==> src/rtl/pipeline_hazard_ctrl.sv <==
// rtl/pipeline_hazard_ctrl.sv - stall/flush sequencer for load-use, branch and mul/div hazards
module pipeline_hazard_ctrl #(
   parameter int MC_TIMEOUT = 64,
   parameter int CNT_W      = 16
) (
   input  logic             Clk,
   input  logic             Reset,
   input  logic             IDEX_MemRead,
   input  logic [4:0]       IDEX_Rt,
   input  logic [4:0]       IFID_Rs,
   input  logic [4:0]       IFID_Rt,
   input  logic             IFID_UsesRt,
   input  logic             BranchTaken,
   input  logic             MulDivStart,
   input  logic             MulDivDone,
   output logic             PCWrite,
   output logic             IFIDWrite,
   output logic             IDEXWrite,
   output logic             IFIDFlush,
   output logic             IDEXFlush,
   output logic             EXMEMFlush,
   output logic             McTimeout,
   output logic [CNT_W-1:0] StallCount,
   output logic [CNT_W-1:0] FlushCount
);

   localparam int WCW = $clog2(MC_TIMEOUT + 1);

   typedef enum logic {RUN, MC_WAIT} state_t;

   state_t           state_q, state_d;
   logic [WCW-1:0]   wait_cnt_q, wait_cnt_d;
   logic             mc_timeout_q, mc_timeout_d;
   logic [CNT_W-1:0] stall_cnt_q, stall_cnt_d;
   logic [CNT_W-1:0] flush_cnt_q, flush_cnt_d;
   logic             load_use;
   logic             flush_evt;

   assign load_use = IDEX_MemRead && (IDEX_Rt != 5'd0) &&
                     ((IDEX_Rt == IFID_Rs) || (IFID_UsesRt && (IDEX_Rt == IFID_Rt)));

   assign McTimeout  = mc_timeout_q;
   assign StallCount = stall_cnt_q;
   assign FlushCount = flush_cnt_q;

   // Next-state and zero-latency control outputs; reset forces everything frozen and flushed.
   always_comb begin
      PCWrite      = 1'b1;
      IFIDWrite    = 1'b1;
      IDEXWrite    = 1'b1;
      IFIDFlush    = 1'b0;
      IDEXFlush    = 1'b0;
      EXMEMFlush   = 1'b0;
      state_d      = state_q;
      wait_cnt_d   = wait_cnt_q;
      mc_timeout_d = mc_timeout_q;
      flush_evt    = 1'b0;

      if (!Reset) begin
         PCWrite    = 1'b0;
         IFIDWrite  = 1'b0;
         IDEXWrite  = 1'b0;
         IFIDFlush  = 1'b1;
         IDEXFlush  = 1'b1;
         EXMEMFlush = 1'b1;
      end else begin
         case (state_q)
            RUN: begin
               if (BranchTaken) begin
                  // The younger instruction in ID is squashed, so any load-use on it is moot.
                  IFIDFlush = 1'b1;
                  IDEXFlush = 1'b1;
                  flush_evt = 1'b1;
               end else if (MulDivStart && !MulDivDone) begin
                  PCWrite    = 1'b0;
                  IFIDWrite  = 1'b0;
                  IDEXWrite  = 1'b0;
                  EXMEMFlush = 1'b1;
                  state_d    = MC_WAIT;
                  wait_cnt_d = WCW'(1);
               end else if (MulDivStart && MulDivDone) begin
                  state_d = RUN;
               end else if (load_use) begin
                  // Bubble enters ID/EX and clears IDEX_MemRead, so this lasts one cycle.
                  PCWrite   = 1'b0;
                  IFIDWrite = 1'b0;
                  IDEXFlush = 1'b1;
               end
            end
            MC_WAIT: begin
               if (MulDivDone) begin
                  state_d    = RUN;
                  wait_cnt_d = '0;
               end else if (wait_cnt_q == WCW'(MC_TIMEOUT)) begin
                  state_d      = RUN;
                  wait_cnt_d   = '0;
                  mc_timeout_d = 1'b1;
               end else begin
                  PCWrite    = 1'b0;
                  IFIDWrite  = 1'b0;
                  IDEXWrite  = 1'b0;
                  EXMEMFlush = 1'b1;
                  wait_cnt_d = wait_cnt_q + WCW'(1);
               end
            end
            default: begin
               state_d    = RUN;
               wait_cnt_d = '0;
            end
         endcase
      end
   end

   // Saturating statistics; reset cycles are not counted.
   always_comb begin
      stall_cnt_d = stall_cnt_q;
      flush_cnt_d = flush_cnt_q;
      if (Reset && !PCWrite && (stall_cnt_q != {CNT_W{1'b1}}))
         stall_cnt_d = stall_cnt_q + CNT_W'(1);
      if (flush_evt && (flush_cnt_q != {CNT_W{1'b1}}))
         flush_cnt_d = flush_cnt_q + CNT_W'(1);
   end

   // State, wait counter, sticky timeout flag and statistics registers.
   always_ff @(posedge Clk) begin
      if (!Reset) begin
         state_q      <= RUN;
         wait_cnt_q   <= '0;
         mc_timeout_q <= 1'b0;
         stall_cnt_q  <= '0;
         flush_cnt_q  <= '0;
      end else begin
         state_q      <= state_d;
         wait_cnt_q   <= wait_cnt_d;
         mc_timeout_q <= mc_timeout_d;
         stall_cnt_q  <= stall_cnt_d;
         flush_cnt_q  <= flush_cnt_d;
      end
   end

endmodule

==> config.mk <==
export PLATFORM = ihp-sg13g2
export DESIGN_NAME = pipeline_hazard_ctrl
export DESIGN_NICKNAME = d
export VERILOG_FILES = /design/src/rtl/pipeline_hazard_ctrl.sv
export SDC_FILE = /design/constraint.sdc
export NUM_CORES = 1
export LEC_CHECK = 0
export BUFFER_PORTS_ARGS = -buffer_cell sg13g2_buf_2
export CAP_MARGIN = 15
export CORE_MARGIN = 20
export CORE_UTILIZATION = 55
export DETAILED_ROUTE_END_ITERATION = 6
export GPL_TIMING_DRIVEN = 1
export PLACE_DENSITY = 0.84
export SLEW_MARGIN = 20
export SYNTH_ARGS = -nofsm -noshare
export SYNTH_HDL_FRONTEND = slang
export SYNTH_SLANG_ARGS = --single-unit
==> constraint.sdc <==
create_clock -name Clk -period 1.71 [get_ports Clk]
set_input_delay 0.171 -clock Clk [delete_from_list [all_inputs] [get_ports Clk]]
set_output_delay 0.171 -clock Clk [all_outputs]
set_load 0.05 [all_outputs]
==> flow_summary.ini, run 1 <==
[cts]
htreeDepth = 3
tritoncts_buffer_count = 9
clockBufferDepth = 2
clk-insertion-delay-late_ps = 230
clk_transition_reported_paths_ps = 50
clockRootBuffer = buf_4
cts_sinks = 41
cts_tree = built
cts_hold_buffers = 0

[synth]
synth-simple-area-share_pct = 30.6
xor_xnor_portion_of_the_synthesized_cell_area_pct = 7.50
ys_types = 29
synth_ff_type = dfrbpq_1
synthesis.instances = 281
area_fraction_in_compound_gates_after_synthesis_pct = 6.03
syn_avg_cell_area_um2 = 15.8
yosys-mux-area-fraction_pct = 5.30
postSynthRegisterBits = 41
syn_area_um2 = 4450
synth.yosys.seq_area_share_pct = 45.1
ys_warn_count = 1
dominant_combinational_cell_family_by_area_after_synthesis = simple AND/OR/NAND/NOR gates

[timing]
period_share_pct = 88.6
rsz0062_at_grt = false
drv_fanout = 0
final_clock_skew_ps = 7.49
min_period_ps = 1520
fmax_mhz = 660
final.setup.tns_ps = 0
worst_slew_margin_rel_pct = 88.5
timing.final.setup_violations = 0
hold_viol_final = 0
worst-slew-pin-transition_ps = 289
final_max_slew_viol_count = 0

[placed_design]
buffer_ports.inserted = 60
sum_of_net_half_perimeters_after_detailed_placement_um = 6680
dpl.cell_count = 382
place.gp.congestion = 0.585
placement.cell_area_um2 = 5250

[run]
drv_cap = 0

[grt]
antenna_found_initial = 0
grt_start_max_net_pins = 9
grtUsageTotal_pct = 6.69
grt_pass1_vias = 2160
globalRoute.totalOverflow = 0
grt_first_pass_wirelength_um = 12900

[layout]
nNetsFinal = 415
filler_cell_count = 382
fin_util_pct = 69.7
final_common_cell = buf_2
final_layout_size_suffix_gt1_share_pct = 18.8
leading_cell_types_in_the_layout_fill_and_taps_excluded = buf_2, dfrbpq_1, tiehi, nor2_1, inv_1
instances_no_fill = 398
diodes = 0
finish.instance_area_um2 = 5440
layout-area-overhead-vs-synth_pct = 22.2

[setup_path]
critical_path.n_buffers_inverters = 1
setup.worst_path.class = reg -> reg
timing.critical_path.slowest_stage_cell = nand4_1
critical_path_arrival_ps = 1590
setup.worst_path.start_class = flip-flop
setup.worst_path.end_class = flip-flop
path_cells = and4_1 > nand4_1 > buf_1 > nor3_1 > o21ai_1 > a221oi_1
critical_path_required_ps = 1780
critPathMaxFanout = 4
critPathTopFamily = simple AND/OR/NAND/NOR gates
cp_slowest_stage_delay_ps = 260

[detailed_routing]
drc_errors = 0
postRouteWirelength_um = 8300
drt_first_pass_iters = 4
drt-wirelength-per-cell_um = 20.9
first_iter_violations = 143
drt-vias-per-instance = 5.48
route.antenna.remaining_nets = 0
routed-via-count = 2183

[floorplanning]
num_tap_cells = 0
die_area_um2 = 16900
die-width_um = 130
core_um2 = 7800
initial_core_util_pct = 57.0
std_cell_rows = 23
ios = 61
chipHeight_um = 130

[power_and_ir_drop]
leakagePower_nw = 174
design_power_total_w = 0.00191
worst_ir_drop_vdd_uv = 2810
power-per-cell-area_nw_per_um2 = 351

[run_status]
run_status = finished clean

[worst_hold_path]
holdCritPathClass = in -> reg
[Yosys cell counts (9+ instances only)]
cell type  number  share of area, %
dfrbpq_1       41                45
nor2_1         41               6.7
inv_1          21               2.6
and2_1         20               4.1
xor2_1         19               6.2
nand4_1        17               4.2
nand3_1        16               3.3
mux2_1         13               5.3
o21ai_1        13               2.6
and4_1          9               2.9
nand2_1         9               1.5
nor3_1          9               1.8
[power breakdown]
| part | switching, W | internal [W] |
|---|---|---|
| clock | 0.000226 | 0.000206 |
| sequential | 0.00000850 | 0.00131 |
| combinational | 0.000106 | 0.0000530 |
[metrics by stage]
| stage | hold WS (ps) | setup WS, ps |
|---|---|---|
| 3_3_place_gp | 276 | 260 |
| 4_1_cts | 150 | 131 |
| 3_5_place_dp | 279 | 193 |
| 5_1_grt | 147 | 41.8 |
| 2_1_floorplan | 308 | 127 |
| 6_report | 158 | 194 |
[routing by layer]
layer | vias up | global-route usage [%] | wire [um] | share of wire [%]
Metal5 | - | 0 | 0 | 0
Metal2 | 939 | 17.5 | 4450 | 54
Metal4 | 0 | 0 | 264 | 3.2
Metal3 | 56 | 10.2 | 3590 | 43
Metal1 | 1188 | - | - | -
[final cells by class]
class / instances / area, um2 / share of cell area, %
Clock inverter: 7 / 38.1 / 0.701
Timing Repair Buffer: 72 / 633 / 11.6
Multi-Input combinational cell: 207 / 2220 / 40.7
Clock buffer: 9 / 131 / 2.40
Inverter: 21 / 114 / 2.10
Sequential cell: 41 / 2010 / 36.9
Tie cell: 41 / 298 / 5.47
[state kept, by name, indices dropped and copies added, names as in the netlist]
name	cells
state_q	1
wait_cnt_q	7
McTimeout	1
StallCount	16
FlushCount	16
[worst reg2reg max path, stage by stage (launching register included)]
cell,delay (ps)
dfrbpq_1,200
and4_1,200
nand4_1,260
buf_1,150
nor3_1,250
o21ai_1,120
a221oi_1,180
[timing repair]
action | in CTS | in global routing
gates resized for setup | 0 | 2
setup endpoints to repair | 0 | 2
endpoints found under the hold margin | 0 | 0
setup buffers | 0 | 0
[cell families after synthesis]
kind of cell / Yosys count
multiplexers: 13
XOR/XNOR: 23
buffers and inverters: 32
AO/OA/AOI/OAI: 27
other: 1
AND/OR/NAND/NOR: 144
flip-flops: 41
[final timing paths]
path	slack, ps	cells past startpoint	startpoint	to
worst max-delay path	190	6	StallCount[2]$_SDFFE_PN0P_	StallCount[13]$_SDFFE_PN0P_
worst min-delay path	160	3	Reset	wait_cnt_q[0]$_SDFFE_PN0P_
worst max register to register	190	6	StallCount[2]$_SDFFE_PN0P_	StallCount[13]$_SDFFE_PN0P_
worst min register to register	290	2	McTimeout$_SDFFE_PN0P_	McTimeout$_SDFFE_PN0P_
Power figures use the tool's default switching activity.
==> run 2: changes to the inputs <==
Settings changed: CORE_UTILIZATION 55 to 38, PLACE_DENSITY 0.84 to 0.62.
==> run 2 against run 1 <==
Global-route usage down 1.5 points; clock power about the same; worst setup slack worse by 67 ps; clock-buffer cell count unchanged; clock skew down 2.7 ps; final cell count up 0.75%; combinational power about the same; first-iteration DRC count down 45%; via count down 2.4%; cell area up 0.37%; critical path depth unchanged; sequential power about the same; critical endpoint is now PCWrite.
==> flow_summary.ini, run 2 (synthesized netlist as in run 1, its figures left out) <==
[floorplanning]
std_cell_rows = 27
die-width_um = 148
core_um2 = 11000
initial_core_util_pct = 40.4
num_tap_cells = 0
ios = 61
die_area_um2 = 22000
chipHeight_um = 148

[placed_design]
buffer_ports.inserted = 60
sum_of_net_half_perimeters_after_detailed_placement_um = 6620
place.gp.congestion = 0.531

[layout]
final_common_cell = buf_2
layout-area-overhead-vs-synth_pct = 22.6
diodes = 0
nNetsFinal = 418
final_layout_size_suffix_gt1_share_pct = 18.5
fin_util_pct = 49.5
leading_cell_types_in_the_layout_fill_and_taps_excluded = buf_2, dfrbpq_1, tiehi, nor2_1, inv_1
filler_cell_count = 679

[cts]
tritoncts_buffer_count = 9
cts_hold_buffers = 0
cts_sinks = 41
htreeDepth = 3
clockBufferDepth = 2
clk-insertion-delay-late_ps = 230
clockRootBuffer = buf_4
cts_tree = built
clk_transition_reported_paths_ps = 40

[power_and_ir_drop]
design_power_total_w = 0.00191
power-per-cell-area_nw_per_um2 = 349
worst_ir_drop_vdd_uv = 2440
leakagePower_nw = 364

[grt]
grtUsageTotal_pct = 5.19
grt_start_max_net_pins = 9
globalRoute.totalOverflow = 0
antenna_found_initial = 0
grt_first_pass_wirelength_um = 12700
grt_pass1_vias = 2192

[detailed_routing]
drt-wirelength-per-cell_um = 20.7
wirelength_metal2_um = 4230
drt-vias-per-instance = 5.31
metal3WireLength_um = 3950
routed-via-count = 2130
drt_first_pass_iters = 4
route.antenna.remaining_nets = 0
drc_errors = 0
highest_layer = Metal4
metal4WireLength_um = 124
postRouteWirelength_um = 8300
first_iter_violations = 79

[setup_path]
critical_path_arrival_ps = 1410
setup.worst_path.start_class = flip-flop
critPathTopFamily = simple AND/OR/NAND/NOR gates
cp_slowest_stage_delay_ps = 230
critPathMaxFanout = 8
critical_path_required_ps = 1540
critical_path.n_buffers_inverters = 2
setup.worst_path.end_class = primary output
path_cells = nor4_2 > and4_1 > nor2b_2 > buf_1 > a21oi_1 > buf_2
timing.critical_path.slowest_stage_cell = dfrbpq_1
setup.worst_path.class = reg -> out

[timing]
timing.final.setup_violations = 0
hold_viol_final = 0
min_period_ps = 1580
final_max_slew_viol_count = 0
worst_slew_margin_rel_pct = 87.3
worst-slew-pin-transition_ps = 319
period_share_pct = 92.5
drv_fanout = 0
final_clock_skew_ps = 4.77
fmax_mhz = 632

[run]
drv_cap = 0

[worst_hold_path]
holdCritPathClass = in -> reg

[run_status]
run_status = finished clean
-- run 2: cell types whose count changed in the layout (fill, tap and decap cells not counted) --
cell,previous run,this run
buf_2,61,60
buf_1,11,15
-- run 2: report_power, final --
part           total, W  switching [W]  internal, W
clock          0.000431       0.000225     0.000206
sequential      0.00131     0.00000820      0.00131
combinational  0.000161       0.000107    0.0000532
total           0.00191       0.000340      0.00157
-- run 2: layer usage --
metal / vias to the layer above / global-route usage [%]
Metal2: 918 / 12.0
Metal4: 0 / 0
Metal3: 18 / 9.04
Metal5: - / 0
Metal1: 1194 / -
-- run 2: timing repair --
item                       4_1_cts  5_1_grt
setup buffers                    0        0
setup endpoints to repair        0        4
resized for setup                0        2
-- run 2: per-stage QoR --
stage,instances,setup TNS [ps],area (um2),hold slack (ps),setup WS [ps]
4_1_cts,401,0,5440,189,2.99
2_1_floorplan,321,0,4740,308,127
5_1_grt,401,-11.6,5460,188,-5.84
3_3_place_gp,385,0,5270,296,231
6_report,401,0,5460,207,127
3_5_place_dp,385,0,5270,294,183
-- run 2: worst paths after layout --
kind / startpoint / to / slack, ps / depth (start not counted)
setup / recovery: wait_cnt_q[3]$_SDFFE_PN0P_ / PCWrite / 130 / 6
hold / removal: MulDivDone / wait_cnt_q[0]$_SDFFE_PN0P_ / 210 / 4
setup reg to reg: FlushCount[2]$_SDFFE_PN0P_ / FlushCount[12]$_SDFFE_PN0P_ / 280 / 6
hold reg to reg: McTimeout$_SDFFE_PN0P_ / McTimeout$_SDFFE_PN0P_ / 300 / 2
-- run 2: area by class of cell --
class / instances / area (um2) / area share, %
Clock buffer: 9 / 131 / 2.39
Sequential cell: 41 / 2010 / 36.8
Clock inverter: 7 / 38.1 / 0.698
Timing Repair Buffer: 75 / 653 / 12.0
Tie cell: 41 / 298 / 5.45
Inverter: 21 / 114 / 2.09
Multi-Input combinational cell: 207 / 2220 / 40.6
-- run 2: tightest hold or removal path, cell delays in order --
cell and delay, ps:
buf_2 80, nor2_1 60, nand2b_1 40, a21oi_1 50
==> run 3: changes to the inputs <==
Settings changed: CORE_UTILIZATION 38 to 30, PLACE_DENSITY 0.62 to 0.51.
==> run 3 against run 2 <==
Critical path type unchanged; fmax rose by 4.3%; worst setup slack improved by 65 ps; clock-buffer cell count did not move; via count is 1.3% higher; wire length rose by 5.4%; global-route usage decreased by 0.67 points; power up 0.78%; cell area up 0.20%; flip-flop and latch count unchanged; first-iteration DRC count up 20%; sequential share of layout area fell by 0.073 points.
==> flow_summary.ini, run 3 (synthesized netlist as in run 1, its figures left out) <==
[floorplanning]
num_tap_cells = 0
initial_core_util_pct = 31.3
chipHeight_um = 162
die_area_um2 = 26200
std_cell_rows = 31
ios = 61
core_um2 = 14200
die-width_um = 162

[timing]
hold_viol_final = 0
rsz0062_at_grt = false
worst_slew_margin_rel_pct = 87.5
worst-slew-pin-transition_ps = 314
fmax_mhz = 659
period_share_pct = 88.7
timing.final.setup_violations = 0
final_clock_skew_ps = 6.01
final.setup.tns_ps = 0
drv_fanout = 0
min_period_ps = 1520
final_max_slew_viol_count = 0

[setup_path]
cp_slowest_stage_delay_ps = 230
critical_path_required_ps = 1540
setup.worst_path.start_class = flip-flop
path_cells = nor4_2 > and4_1 > nor2b_1 > buf_1 > a21oi_1 > buf_2
critical_path_arrival_ps = 1350
timing.critical_path.slowest_stage_cell = dfrbpq_1
critPathTopFamily = simple AND/OR/NAND/NOR gates
setup.worst_path.class = reg -> out
critPathMaxFanout = 6
critical_path.n_buffers_inverters = 2
setup.worst_path.end_class = primary output

[placed_design]
buffer_ports.inserted = 60
placement.cell_area_um2 = 5290
sum_of_net_half_perimeters_after_detailed_placement_um = 6970
place.gp.congestion = 0.552

[layout]
finish.instance_area_um2 = 5470
nNetsFinal = 419
final_layout_size_suffix_gt1_share_pct = 18.4
leading_cell_types_in_the_layout_fill_and_taps_excluded = buf_2, dfrbpq_1, tiehi, nor2_1, inv_1
final_common_cell = buf_2
layout-area-overhead-vs-synth_pct = 22.9
filler_cell_count = 940
diodes = 0

[detailed_routing]
metal4WireLength_um = 96
first_iter_violations = 95
drt-wirelength-per-cell_um = 21.8
drt-vias-per-instance = 5.37
drt_first_pass_iters = 4
postRouteWirelength_um = 8760
routed-via-count = 2157
route.antenna.remaining_nets = 0
wirelength_metal2_um = 4460
drc_errors = 0
metal3WireLength_um = 4200

[worst_hold_path]
holdCritPathClass = in -> reg

[cts]
cts_sinks = 41
post_cts_resize_count = 0
clockRootBuffer = buf_4
cts_tree = built
cts_hold_buffers = 0
clk-insertion-delay-late_ps = 230
htreeDepth = 3
post-cts-setup-buffers = 0
tritoncts_buffer_count = 9
clk_transition_reported_paths_ps = 50
clockBufferDepth = 2

[run]
drv_cap = 0

[power_and_ir_drop]
worst_ir_drop_vdd_uv = 6060
leakagePower_nw = 562
seq_power_share_pct = 68.5
switching_power_share_of_the_total_pct = 18.4
clockPowerShare_pct = 23.2
share_comb_of_total_power_pct = 8.4
internal_power_w = 0.00157
switching_power_w = 0.000354
power-per-cell-area_nw_per_um2 = 351

[grt]
grtUsageTotal_pct = 4.52
antenna_found_initial = 0
grt_first_pass_wirelength_um = 13300
grt_start_max_net_pins = 9
grt_pass1_vias = 2161
globalRoute.totalOverflow = 0

[run_status]
run_status = finished clean
==> run 3: changes by cell type in the layout (fill, tap and decap cells not counted) <==
| cell | previous run | this run |
|---|---|---|
| nor2b_1 | 2 | 3 |
| nor2b_2 | 1 | 0 |
| buf_4 | 9 | 10 |
==> run 3: final timing paths <==
kind	start	endpoint	slack [ps]	depth (start not counted)
setup / recovery	wait_cnt_q[3]$_SDFFE_PN0P_	IFIDWrite	190	6
hold / removal	Reset	FlushCount[6]$_SDFFE_PN0P_	140	2
setup reg to reg	FlushCount[1]$_SDFFE_PN0P_	FlushCount[12]$_SDFFE_PN0P_	300	6
hold reg to reg	McTimeout$_SDFFE_PN0P_	McTimeout$_SDFFE_PN0P_	290	2
==> run 3: layout make-up <==
type	instances	area, um2	share of cell area, %
inverters	21	114	2.09
clock buffers	9	131	2.39
clock inverters	7	38.1	0.697
flip-flops and latches	41	2010	36.7
tie cells	41	298	5.44
multi-input cells	207	2210	40.4
repair buffers	76	668	12.2
==> run 3: power groups by stage <==
| stage | Combinational, W | Clock, W | Sequential, W |
|---|---|---|---|
| finish | 0.000160 | 0.000445 | 0.00132 |
| global route | 0.000176 | 0.000507 | 0.00131 |
| CTS | 0.000162 | 0.000470 | 0.00131 |
| detailed placement | 0.000161 | 0 | 0.00133 |
| global placement | 0.000161 | 0 | 0.00133 |
| floorplan | 0.000100 | 0 | 0.00134 |
==> run 3: layer usage <==
| layer | GRT usage, % | part of all wire (%) | up-vias |
|---|---|---|---|
| Metal1 | - | - | 1199 |
| Metal5 | 0 | 0 | - |
| Metal2 | 10.5 | 51 | 935 |
| Metal3 | 7.86 | 48 | 23 |
| Metal4 | 0 | 1.1 | 0 |
==> run 3: through the flow <==
step	hold slack (ps)	power, W	cells	setup WS (ps)	utilization, %
global route	115	0.00200	402	59.8	38.4
global placement	287	0.00149	386	237	37.2
floorplan	308	0.00144	321	127	-
CTS	129	0.00195	402	117	38.4
finish	137	0.00192	402	193	38.4
detailed placement	284	0.00149	386	227	37.2
